[src/rtl/data_memory_access_unit.sv]
// data_memory_access_unit: Data_Memory initiator for byte/half/word loads and stores, with read-modify-write sub-word stores and wait states.
// Optional MISALIGN_TRAP_EN: misaligned half/word requests return Resp_Error without touching memory.
module data_memory_access_unit #(
    parameter int DATAWIDTH_BUS = 32,
    parameter int WAIT_CYCLES   = 0
) (
    input  logic                     DataMemoryAccess_CLOCK_50,
    input  logic                     DataMemoryAccess_RESET_InLow,
    input  logic                     Req_Valid_In,
    output logic                     Req_Ready_Out,
    input  logic                     Req_Write_In,
    input  logic [1:0]               Req_Size_In,
    input  logic                     Req_Signed_In,
    input  logic [31:0]              Req_Address_In,
    input  logic [DATAWIDTH_BUS-1:0] Req_Data_In,
    output logic                     Resp_Valid_Out,
    output logic [DATAWIDTH_BUS-1:0] Resp_Data_Out,
    output logic                     Resp_Error_Out,
    output logic [31:0]              DataMemory_Address_Out,
    output logic [DATAWIDTH_BUS-1:0] DataMemory_Data_Out,
    output logic                     DataMemory_Selector_RD_Out,
    output logic                     DataMemory_Selector_WR_Out,
    input  logic [DATAWIDTH_BUS-1:0] DataMemory_Data_In
);
    typedef enum logic [1:0] {IDLE, RD, WR, RESP} stateType;
    stateType state, stateNext;
    logic [3:0]  waitCnt;
    logic        reqWrite, reqSigned, respError;
    logic [1:0]  reqSize;
    logic [31:0] reqAddr, reqData, rdWord, respData;
    logic        accept, misaligned, lastCycle;
    logic [4:0]  laneShift;
    logic [31:0] laneMask, loadLane, loadResult;

    assign Req_Ready_Out              = state == IDLE;
    assign Resp_Valid_Out             = state == RESP;
    assign DataMemory_Selector_RD_Out = state == RD;
    assign DataMemory_Selector_WR_Out = state == WR;
    assign DataMemory_Address_Out     = {reqAddr[31:2], 2'b00};
    assign Resp_Data_Out              = respData;
    assign Resp_Error_Out             = respError;
    assign accept                     = Req_Valid_In && Req_Ready_Out;
    assign lastCycle                  = waitCnt == 4'd0;

`ifdef MISALIGN_TRAP_EN
    assign misaligned = Req_Size_In[1] ? |Req_Address_In[1:0] : Req_Size_In[0] & Req_Address_In[0];
`else
    assign misaligned = 1'b0;
`endif

    // Big-endian lanes: byte k sits (3-k) bytes up from bit 0, half h sits (1-h) halves up.
    assign laneShift  = reqSize[0] ? {~reqAddr[1], 4'b0000} : {~reqAddr[1:0], 3'b000};
    assign laneMask   = (reqSize[0] ? 32'h0000FFFF : 32'h000000FF) << laneShift;
    assign loadLane   = DataMemory_Data_In >> laneShift;
    assign loadResult = reqSize[1] ? DataMemory_Data_In
                      : reqSize[0] ? {{16{reqSigned & loadLane[15]}}, loadLane[15:0]}
                      : {{24{reqSigned & loadLane[7]}}, loadLane[7:0]};
    assign DataMemory_Data_Out = reqSize[1] ? reqData
                               : (rdWord & ~laneMask) | ((reqData << laneShift) & laneMask);

    always_ff @(posedge DataMemoryAccess_CLOCK_50 or negedge DataMemoryAccess_RESET_InLow) begin
        if (!DataMemoryAccess_RESET_InLow) state <= IDLE;
        else state <= stateNext;
    end

    always_comb begin
        stateNext = state;
        case (state)
            IDLE: if (accept) stateNext = misaligned ? RESP : (Req_Write_In && Req_Size_In[1]) ? WR : RD;
            RD:   if (lastCycle) stateNext = reqWrite ? WR : RESP;
            WR:   if (lastCycle) stateNext = RESP;
            default: stateNext = IDLE;
        endcase
    end

    always_ff @(posedge DataMemoryAccess_CLOCK_50 or negedge DataMemoryAccess_RESET_InLow) begin
        if (!DataMemoryAccess_RESET_InLow) begin
            waitCnt   <= '0;
            reqWrite  <= 1'b0;
            reqSigned <= 1'b0;
            reqSize   <= '0;
            reqAddr   <= '0;
            reqData   <= '0;
            rdWord    <= '0;
            respData  <= '0;
            respError <= 1'b0;
        end else begin
            if (accept) begin
                reqWrite  <= Req_Write_In;
                reqSigned <= Req_Signed_In;
                reqSize   <= Req_Size_In;
                reqAddr   <= Req_Address_In;
                reqData   <= Req_Data_In;
            end
            waitCnt <= (stateNext != state) ? 4'(WAIT_CYCLES) : lastCycle ? waitCnt : waitCnt - 4'd1;
            if (state == RD && lastCycle) rdWord <= DataMemory_Data_In;
            // Only the IDLE->RESP path is a trap; only RD->RESP carries load data.
            if (stateNext == RESP && state != RESP) begin
                respData  <= (state == RD) ? loadResult : '0;
                respError <= state == IDLE;
            end
        end
    end
endmodule
[config.mk]
export PLATFORM = ihp-sg13g2
export DESIGN_NAME = data_memory_access_unit
export DESIGN_NICKNAME = d
export VERILOG_FILES = /design/src/rtl/data_memory_access_unit.sv
export SDC_FILE = /design/constraint.sdc
export NUM_CORES = 1
export LEC_CHECK = 0
export BUFFER_PORTS_ARGS = -buffer_cell sg13g2_buf_4
export CAP_MARGIN = 20
export CELL_PAD_IN_SITES_DETAIL_PLACEMENT = 1
export CELL_PAD_IN_SITES_GLOBAL_PLACEMENT = 1
export CORE_MARGIN = 20
export CORE_UTILIZATION = 40
export DETAILED_ROUTE_END_ITERATION = 16
export PLACE_DENSITY_LB_ADDON = 0.1
export SLEW_MARGIN = 10
export SYNTH_ARGS = -nofsm -noshare
export SYNTH_HDL_FRONTEND = slang
export SYNTH_SLANG_ARGS = --single-unit
export TNS_END_PERCENT = 10
[constraint.sdc]
create_clock -name DataMemoryAccess_CLOCK_50 -period 1.15 [get_ports DataMemoryAccess_CLOCK_50]
set_input_delay 0.115 -clock DataMemoryAccess_CLOCK_50 [delete_from_list [all_inputs] [get_ports DataMemoryAccess_CLOCK_50]]
set_output_delay 0.115 -clock DataMemoryAccess_CLOCK_50 [all_outputs]
set_load 0.05 [all_outputs]
==> qor.csv, run 1 <==
stage,metric,value,unit
critical_path,arrival,1330,ps
drt,vias,6441,
critical_path,path_class,reg -> out,
timing,min_period,1450,ps
critical_path,worst_ep_required_time,1030,ps
timing,fin_crit_sh,126,%
die,rows,46,
critical_path,start_kind,flop,
timing,finalSetupViolCount,58,
global_route,grt_max_degree,17,
synth,synth_top_area_cell,dfrbpq_1,
synth,syn_inst,641,
synth,netlist.area_leader.share,52.7,%
timing,fin_skew,8.20,ps
synth,synth_simple_gate_area_share,7.44,%
clock_tree,clkSlewWorstSetupHoldPaths,30,ps
synth,yosysMostFrequentCell,mux2_1,
synth,synth-compound-area-share,10.8,%
critical_path,r2r-end,Resp_Data_Out[23],
synth,yosysWarnings,1,
drt,ant_nets,0,
timing,grt_setup_unrepaired,true,
critical_path,worst_setup_path_end_kind,output pin,
placed_design,placed_area,16000,µm²
critical_path,critPathMaxFanout,7,
drt,route.detailed.drc,0,
drt,drt-pass1-iter-count,4,
layout,nets,1138,
layout,areaGrowthSynthToFinish,52.8,%
die,die_x,220,µm
clock_tree,clock-sinks,139,
die,initial_core_util,41.4,%
timing,drv_slew,0,
synth,ys_seq_area_share,52.7,%
layout,postLayoutCoreUtil,63.3,%
drt,drt_iter0_markers,472,
placed_design,gp_congestion,0.566,
placed_design,dpl_worst_slack,-50.9,ps
flow_run,max-cap-violations,0,
timing,finalHoldWorstSlack,71.1,ps
layout,antenna_cells,0,
clock_tree,root_buffer,buf_8,
placed_design,io_buffers,201,
outcome,violations,"max-fanout violations, negative setup slack",
synth,synth_common_cells,"143 x mux2_1, 139 x dfrbpq_1, 54 x o21ai_1",
die,dieArea,48300,µm²
synth,synth.avg_cell_area,20.2,µm²
global_route,grt_usage,10.2,%
die,num_io_pins,204,
pwr,power_per_cell_area,1600,nW/µm²
pwr,leakagePower,839,nW
timing,hold_viol,0,
drt,vias_per_cell,6.17,
placed_design,dpl.hpwl,28000,µm
critical_path,reg2reg_from,reqAddr[1],
layout,drive_above_1_share,33.0,%
critical_path,crit_path_end,DataMemory_Data_Out[12],
clock_tree,clock_latency,370,ps
drt,metal2Wirelength,20600,µm
clock_tree,clock_path_buffers,3,
clock_tree,cts_inserted_buffers,49,
synth,synth_flop_cell,dfrbpq_1,
synth,synth_xor_area_share,0.112,%
timing,fmax,0.690,GHz
clock_tree,h-tree-depth,5,
global_route,grt_pass1_vias,7036,
global_route,grt_pass1_wl,54900,µm
drt,dr_wl_metal3,15900,µm
timing,worst_slew_pin_slew,254,ps
synth,synthesis.area,12900,µm²
layout,fin_area,19800,µm²
synth,muxShareOfSynthArea,20.1,%
layout,fillCellCount,1778,
critical_path,crit_start,reqAddr[1],
synth,synth_cell_types,33,
worst_hold_path,min_path_type,in -> async,
critical_path,ff2ff_path_depth,8,
clock_tree,cts_tree,built,
pwr,ir_worst_vdd,25900,µV
drt,wire_per_inst,36.6,µm
timing,slew_headroom,89.9,%
pwr,total_power,31.7,mW
die,die_h,220,µm
drt,wl_metal4,1760,µm
outcome,status,"complete, but fails checks",
timing,drv_fanout,1,
global_route,antenna_found_initial,0,
synth,synthTopCellsByArea,"dfrbpq_1 53%, mux2_1 20%, a22oi_1 3.9%, o21ai_1 3.8%, buf_1 2.3%",
critical_path,rrSetupSlack,-220,ps
synth,synth-seq-cells,139,
drt,wl,38200,µm
global_route,overflow,0,
die,n_tap_cell,0,
die,core-area,31200,µm²
synth,synth_comb_area_leader,multiplexers,
timing,setup_ws,-299,ps
## flip-flops by register name, summed over array words and instances, names as in the netlist
name and cells:
waitCnt 4, rdWord 32, state 2, reqSigned 1, reqAddr 32, Resp_Data_Out 32, Resp_Error_Out 1, reqWrite 1
reqSize 2, reqData 32
## layer usage
| layer | vias up | GRT usage [%] | share of wire (%) |
|---|---|---|---|
| Metal1 | 3148 | - | - |
| Metal2 | 3114 | 26.6 | 54 |
| Metal3 | 179 | 14.9 | 42 |
| Metal4 | 0 | 0.725 | 4.6 |
| Metal5 | - | 0 | 0 |
## metrics by stage
stage | TNS, ps | cells
2_1_floorplan | -0.128 | 642
3_5_place_dp | -620 | 868
3_3_place_gp | -18.8 | 868
6_report | -10320 | 1044
5_1_grt | -14640 | 1044
4_1_cts | -9540 | 1037
## critical path, cell delays in order (launching register included)
cell and delay (ps):
dfrbpq_2 200, buf_8 90, nor2b_2 120, buf_8 90, buf_8 60, a22oi_1 50, o21ai_1 140, a21oi_2 100
buf_8 110
## how the worst min path moves through the flow
stage | startpoint | endpoint | slack, ps | cells past startpoint
6_report | DataMemoryAccess_RESET_InLow | reqData[10] | 70 | 2
5_1_grt | DataMemoryAccess_RESET_InLow | reqData[10] | 60 | 2
4_1_cts | DataMemoryAccess_RESET_InLow | reqData[10] | 60 | 2
3_5_place_dp | Resp_Error_Out | Resp_Error_Out | 270 | 1
3_3_place_gp | Resp_Error_Out | Resp_Error_Out | 270 | 1
2_1_floorplan | Req_Valid_In | waitCnt[1] | 200 | 1
## timing repair
item | CTS | global route
setup endpoints to repair | 50 | 100
setup buffers | 8 | 8
pin swaps | 9 | 39
hold endpoints to repair | 118 | 0
gates resized for setup | 29 | 36
hold buffers | 101 | 0
## where the power goes
part	switching, mW	internal [mW]
clock	1.77	4.15
combinational	7.86	6.99
sequential	1.20	9.74
total	10.8	20.9
## area by class of cell
cell class	instances	area [µm²]	share of cell area, %
Clock buffer	49	1500	7.61
Clock inverter	11	59.9	0.303
Inverter	40	229	1.16
Multi-Input combinational cell	377	5030	25.4
Sequential cell	139	6820	34.5
Tie cell	2	14.5	0.0735
Timing Repair Buffer	426	6110	30.9
## cells in the final DEF (no fill, tap or decap), drive strengths merged
master and n:
o21ai 54, or4 8, or3 8, buf 374, nand3b 1, xor2 1, or2 8, a22oi 47
mux2 143, nand3 2, nand2 22, nor4 2, dlygate4sd3 101, nor2 18, tielo 2, nand2b 6
nor2b 11, dfrbpq 139, a221oi 18, nor3 3, and2 11, a21oi 14, inv 51
## kinds of logic after synthesis
kind of cell              after synthesis
buffers and inverters                 124
xor gates and xnor gates                1
muxes                                 143
DFF                                   139
and+or+nand+nor                       100
other                                   1
AOI/OAI and AO/OA                     133
(Power assumes the default switching activity.)
==> inputs of run 2 (changes only) <==
CORE_ASPECT_RATIO = 0.75   (was not set)
CORE_UTILIZATION = 35   (was 40)
==> qor.csv, run 2 (synthesis results as in run 1) <==
stage,metric,value,unit,change
placed_design,dpl.hpwl,29000,µm,+3.5%
global_route,grt_usage,9.06,%,-1.2 points
timing,worst_slew_pin_slew,235,ps,-19.2 ps
global_route,overflow,0,,unchanged
clock_tree,clock_latency,370,ps,about the same
pwr,leakagePower,1150,nW,+37%
critical_path,cp_cell_sequence,buf_8 > nor2_2 > buf_1 > a22oi_1 > o21ai_1 > mux2_1 > buf_4,,
die,num_io_pins,204,,unchanged
pwr,p_seq_share,34.7,%,+0.2 points
clock_tree,cts_tree,built,,
layout,final_common_cell,buf_4,,
timing,fin_crit_sh,130,%,+3.9 points
placed_design,placed_area,16100,µm²,+0.43%
pwr,swShare,34.0,%,-0.14 points
critical_path,worst_setup_path_end_kind,output pin,,
die,die_h,206,µm,-6.1%
pwr,clkPwrFrac,19.0,%,+0.3 points
critical_path,reg2reg_from,reqAddr[1],,
flow_run,max-cap-violations,0,,unchanged
global_route,grt_pass1_wl,55000,µm,+0.12%
layout,drive_above_1_share,33.2,%,+0.13 points
die,core-area,36000,µm²,+15%
critical_path,critPathSlowestCell,dfrbpq_2,,
critical_path,arrival,1380,ps,+50 ps
global_route,antenna_found_initial,0,,unchanged
timing,drv_fanout,1,,unchanged
worst_hold_path,min_path_type,in -> reg,,
placed_design,dpl_worst_slack,-55.5,ps,-4.58 ps
pwr,total_power,31.3,mW,-1.1%
clock_tree,cts_inserted_buffers,49,,unchanged
timing,drv_slew,0,,unchanged
layout,fin_area,19600,µm²,-0.83%
critical_path,cp_top_family,buffers and inverters,,
global_route,grt_max_degree,17,,unchanged
timing,finalSetupViolCount,52,,-10%
die,die_x,262,µm,+19%
drt,metal2Wirelength,20200,µm,-1.6%
layout,postLayoutCoreUtil,54.4,%,-8.9 points
worst_hold_path,min_path_cells,4,,
clock_tree,h-tree-depth,5,,unchanged
timing,finalHoldWorstSlack,41.1,ps,-30.0 ps
critical_path,ff2ff_path_depth,7,,-1
drt,wire_per_inst,36.2,µm,-1.2%
pwr,ir_worst_vdd,26500,µV,+2.3%
outcome,status,"complete, but fails checks",,
pwr,p_sw,10.7,mW,-1.6%
drt,vias_per_cell,6.00,,-2.8%
pwr,power_per_cell_area,1600,nW/µm²,-0.32%
worst_hold_path,hold_path_end,Resp_Data_Out[31],,
pwr,pwr-share-comb,46.3,%,-0.5 points
timing,grt_setup_unrepaired,true,,
drt,ant_nets,0,,unchanged
drt,drt-pass1-iter-count,4,,unchanged
outcome,violations,"max-fanout violations, negative setup slack",,
critical_path,path_class,reg -> out,,
timing,setup_ws,-344,ps,-44.7 ps
drt,dr_wl_metal3,16700,µm,+4.8%
drt,route.detailed.drc,0,,unchanged
layout,nets,1128,,-0.88%
drt,drt_iter0_markers,221,,-53%
clock_tree,clock-sinks,139,,unchanged
layout,fillCellCount,2184,,+23%
timing,hold_viol,0,,unchanged
clock_tree,root_buffer,buf_8,,
layout,areaGrowthSynthToFinish,51.5,%,
die,initial_core_util,35.9,%,-5.6 points
worst_hold_path,min-delay-start,DataMemory_Data_In[31],,
clock_tree,clkSlewWorstSetupHoldPaths,30,ps,about the same
pwr,p_int,20.7,mW,-0.93%
layout,final_cell_mix,"200 x buf_4, 143 x mux2_1, 134 x dfrbpq_1, 100 x dlygate4sd3_1, 65 x buf_8",,
critical_path,worst_ep_required_time,1030,ps,about the same
die,rows,43,,-6.5%
clock_tree,clock_path_buffers,3,,unchanged
critical_path,critical_path_buf_inv_count,3,,-1
drt,wl,37400,µm,-2.2%
timing,fin_skew,9.77,ps,+1.57 ps
global_route,grt_pass1_vias,6955,,-1.2%
die,n_tap_cell,0,,unchanged
placed_design,gp_congestion,0.550,,-2.8%
layout,antenna_cells,0,,unchanged
critical_path,rrSetupSlack,-60,ps,+160 ps
timing,slew_headroom,90.6,%,+0.77 points
critical_path,cpPeakStageDelay,200,ps,about the same
timing,min_period,1490,ps,+44.7 ps
critical_path,start_kind,flop,,
drt,wl_metal4,492,µm,-72%
critical_path,r2r-end,Resp_Data_Out[16],,
placed_design,io_buffers,201,,unchanged
critical_path,critPathMaxFanout,8,,+1
timing,fmax,0.669,GHz,-3.0%
die,dieArea,54100,µm²,+12%
drt,vias,6201,,-3.7%
## run 2: changes by cell type in the layout (fill, tap and decap cells not counted), sizes merged
cell / before / now
buf: 374 / 365
dlygate4sd3: 101 / 100
## run 2: how the worst max path moves through the flow
stage	startpoint	endpoint	slack (ps)	cells past startpoint
2_1_floorplan	reqSize[0]	DataMemory_Data_Out[11]	-0.02	5
3_3_place_gp	reqAddr[0]	Resp_Data_Out[1]	-30	6
3_5_place_dp	reqAddr[0]	Resp_Data_Out[1]	-60	6
4_1_cts	reqAddr[1]	DataMemory_Data_Out[30]	-280	6
5_1_grt	reqAddr[1]	DataMemory_Data_Out[26]	-400	7
6_report	reqAddr[0]	DataMemory_Data_Out[26]	-340	7
## run 2: stage by stage
step / instances / TNS [ps]
after CTS: 1033 / -8530
after detailed placement: 871 / -182
after global placement: 871 / -25.4
final: 1034 / -7740
after global routing: 1034 / -12030
after floorplan: 642 / -0.128
## run 2: worst register-to-register path, stage by stage (launching register included)
cell      delay, ps
dfrbpq_2        200
buf_1           100
mux2_1          200
mux2_1          130
a221oi_1        150
buf_4           170
buf_8            90
a22oi_1          60
## run 2: layout make-up
type	count	area (µm²)	share of cell area, %
clock inverters	11	59.9	0.306
tie cells	2	14.5	0.0741
clock buffers	49	1500	7.68
repair buffers	416	5960	30.4
inverters	40	227	1.16
multi-input cells	377	5010	25.6
flip-flops and latches	139	6820	34.8
## run 2: per-layer routing
metal / vias up / share of wire, % / global-route usage [%]
Metal4: 0 / 1.3 / 0.0244
Metal1: 3137 / - / -
Metal5: - / 0 / 0
Metal2: 2973 / 54 / 22.5
Metal3: 91 / 45 / 14.6
## run 2: power by group through the flow
| stage | Sequential (mW) | Clock (mW) | Combinational (mW) |
|---|---|---|---|
| 6_report | 10.9 | 5.96 | 14.5 |
| 5_1_grt | 11.1 | 6.26 | 15.3 |
| 4_1_cts | 10.9 | 6.00 | 14.3 |
| 3_5_place_dp | 10.9 | 0 | 13.5 |
| 3_3_place_gp | 10.9 | 0 | 13.3 |
| 2_1_floorplan | 11.1 | 0 | 8.65 |
## run 2: timing repair
action / in CTS / in global routing
setup buffers: 2 / 1
hold buffers: 100 / 0
endpoints found under the setup margin: 41 / 77
resized for setup: 31 / 18
pin swaps: 16 / 13
endpoints found under the hold margin: 116 / 0
==> inputs of run 3 (changes only) <==
CELL_PAD_IN_SITES_DETAIL_PLACEMENT = not set   (was 1)
CELL_PAD_IN_SITES_GLOBAL_PLACEMENT = not set   (was 1)
CORE_UTILIZATION = 40   (was 35)
PLACE_DENSITY_LB_ADDON = not set   (was 0.1)
==> qor.csv, run 3 (synthesis results as in run 1) <==
stage,metric,value,unit,change
outcome,status,"complete, but fails checks",,
outcome,violations,"max-fanout violations, negative setup slack",,
timing,drv_slew,0,,unchanged
timing,fin_crit_sh,125,%,-4.8 points
timing,drv_fanout,1,,unchanged
timing,worst_slew_pin_slew,246,ps,+11.0 ps
drt,drt_iter0_markers,386,,+75%
drt,route.detailed.drc,0,,unchanged
placed_design,gp_congestion,0.566,,+3.0%
pwr,leakagePower,957,nW,-16%
layout,final_common_cell,buf_4,,
pwr,total_power,31.1,mW,-0.78%
die,die_x,248,µm,-5.5%
global_route,grt_max_degree,17,,unchanged
die,core-area,31400,µm²,-13%
layout,fillCellCount,1463,,-33%
worst_hold_path,min_path_type,in -> async,,
clock_tree,cts_tree,built,,
timing,grt_setup_unrepaired,true,,
timing,finalSetupViolCount,43,,-17%
layout,fin_cells,1036,,+0.19%
timing,fmax,0.695,GHz,+3.8%
die,num_io_pins,204,,unchanged
die,dieArea,48500,µm²,-10%
layout,multi_input_area,5000,µm²,-0.14%
placed_design,dpl_worst_slack,-21.6,ps,+33.8 ps
drt,drt-pass1-iter-count,5,,+1
layout,final_cell_mix,"202 x buf_4, 143 x mux2_1, 134 x dfrbpq_1, 101 x dlygate4sd3_1, 58 x buf_1",,
clock_tree,h-tree-depth,5,,unchanged
layout,areaGrowthSynthToFinish,50.9,%,
layout,seq_area,6820,µm²,unchanged
layout,antenna_cells,0,,unchanged
placed_design,placed_area,16000,µm²,-0.77%
critical_path,worst_ep_required_time,1030,ps,about the same
flow_run,max-cap-violations,0,,unchanged
global_route,use_metal4,0.260,%,+0.24 points
layout,drive_above_1_share,32.2,%,-0.93 points
drt,vias_per_cell,6.05,,+0.95%
critical_path,r2r-end,Resp_Data_Out[21],,
placed_design,dpl.hpwl,27000,µm,-6.9%
drt,ant_nets,0,,unchanged
layout,fin_area,19500,µm²,-0.42%
critical_path,start_kind,flop,,
global_route,use_metal3,15.3,%,+0.68 points
global_route,antenna_found_initial,0,,unchanged
timing,fin_setup_tns,-7590,ps,+157 ps
timing,fin_skew,6.25,ps,-3.52 ps
critical_path,ff2ff_path_depth,7,,unchanged
global_route,top_usage_layer,Metal2,,
die,die_h,196,µm,-5.2%
clock_tree,root_buffer,buf_8,,
placed_design,dp_cells,871,,unchanged
timing,setup_ws,-289,ps,+55.0 ps
die,rows,40,,-7.0%
drt,wl,35400,µm,-5.4%
clock_tree,cts_inserted_buffers,49,,unchanged
timing,slew_headroom,90.2,%,-0.44 points
clock_tree,clock_latency,370,ps,about the same
critical_path,arrival,1320,ps,-60 ps
die,initial_core_util,41.3,%,+5.4 points
global_route,grt_pass1_vias,6685,,-3.9%
timing,min_period,1440,ps,-55.0 ps
critical_path,reg2reg_from,reqAddr[1],,
timing,hold_viol,0,,unchanged
clock_tree,clkSlewWorstSetupHoldPaths,30,ps,about the same
pwr,ir_worst_vdd,39800,µV,+50%
critical_path,rrSetupSlack,-60,ps,about the same
drt,wire_per_inst,34.1,µm,-5.6%
clock_tree,clock-sinks,139,,unchanged
global_route,gr-usage-metal2,23.4,%,+0.97 points
layout,nets,1130,,+0.18%
drt,vias,6272,,+1.1%
critical_path,critPathMaxFanout,6,,-2
critical_path,path_class,reg -> out,,
global_route,grt_usage,9.53,%,+0.47 points
die,n_tap_cell,0,,unchanged
clock_tree,clock_path_buffers,3,,unchanged
placed_design,io_buffers,201,,unchanged
pwr,power_per_cell_area,1590,nW/µm²,-0.36%
global_route,overflow,0,,unchanged
critical_path,worst_setup_path_end_kind,output pin,,
global_route,grt_pass1_wl,51700,µm,-5.9%
-- run 3: changes by cell type in the layout (fill, tap and decap cells not counted) --
cell,delta
a21oi_1,+2
a21oi_2,-2
buf_1,+9
buf_16,+1
buf_2,-2
buf_4,+2
buf_8,-9
dlygate4sd3_1,+1
nor2_1,-1
nor2_2,+1
-- run 3: worst max-delay path: stages (launching register included) --
cell and delay, ps:
dfrbpq_2 200, buf_8 90, nor2_2 100, buf_2 120, a22oi_1 60, o21ai_1 130
mux2_1 160, buf_8 100
-- run 3: cell type report --
class / count / area share, %
multi-input combinational: 377 / 25.6
timing repair buffer: 418 / 30.2
sequential: 139 / 34.9
clock buffer: 49 / 7.71
inverter: 40 / 1.16
clock inverter: 11 / 0.307
tie: 2 / 0.0744
-- run 3: stage by stage --
step	hold slack, ps	util, %
after floorplan	196	-
after global placement	270	51.0
after detailed placement	275	51.0
after CTS	79.6	61.9
after global routing	82.5	62.2
final	92.9	62.2
-- run 3: worst max-delay path by stage --
stage | from | endpoint | slack (ps) | cells past startpoint
2_1_floorplan | reqSize[0] | DataMemory_Data_Out[11] | -0.02 | 5
3_3_place_gp | waitCnt[1] | rdWord[14] | 40 | 5
3_5_place_dp | reqAddr[1] | Resp_Data_Out[5] | -20 | 5
4_1_cts | reqAddr[1] | DataMemory_Data_Out[24] | -260 | 7
5_1_grt | reqAddr[0] | DataMemory_Data_Out[31] | -360 | 7
6_report | reqAddr[0] | DataMemory_Data_Out[31] | -290 | 7
-- run 3: per-layer routing --
metal	wire, µm	part of all wire (%)
Metal5	39	0.11
Metal2	18700	53
Metal4	961	2.7
Metal3	15700	44
-- run 3: where the power goes --
| part | internal [mW] | switching, mW | total, mW |
|---|---|---|---|
| Combinational | 6.66 | 7.61 | 14.3 |
| Clock | 4.15 | 1.78 | 5.93 |
| Sequential | 9.74 | 1.15 | 10.9 |
| Total | 20.6 | 10.5 | 31.1 |
-- run 3: what timing repair did --
item / CTS / global route
pin swaps: 6 / 14
resized for setup: 31 / 22
endpoints found under the hold margin: 118 / 0
setup buffers: 3 / 1
hold buffers: 101 / 0
endpoints found under the setup margin: 46 / 75
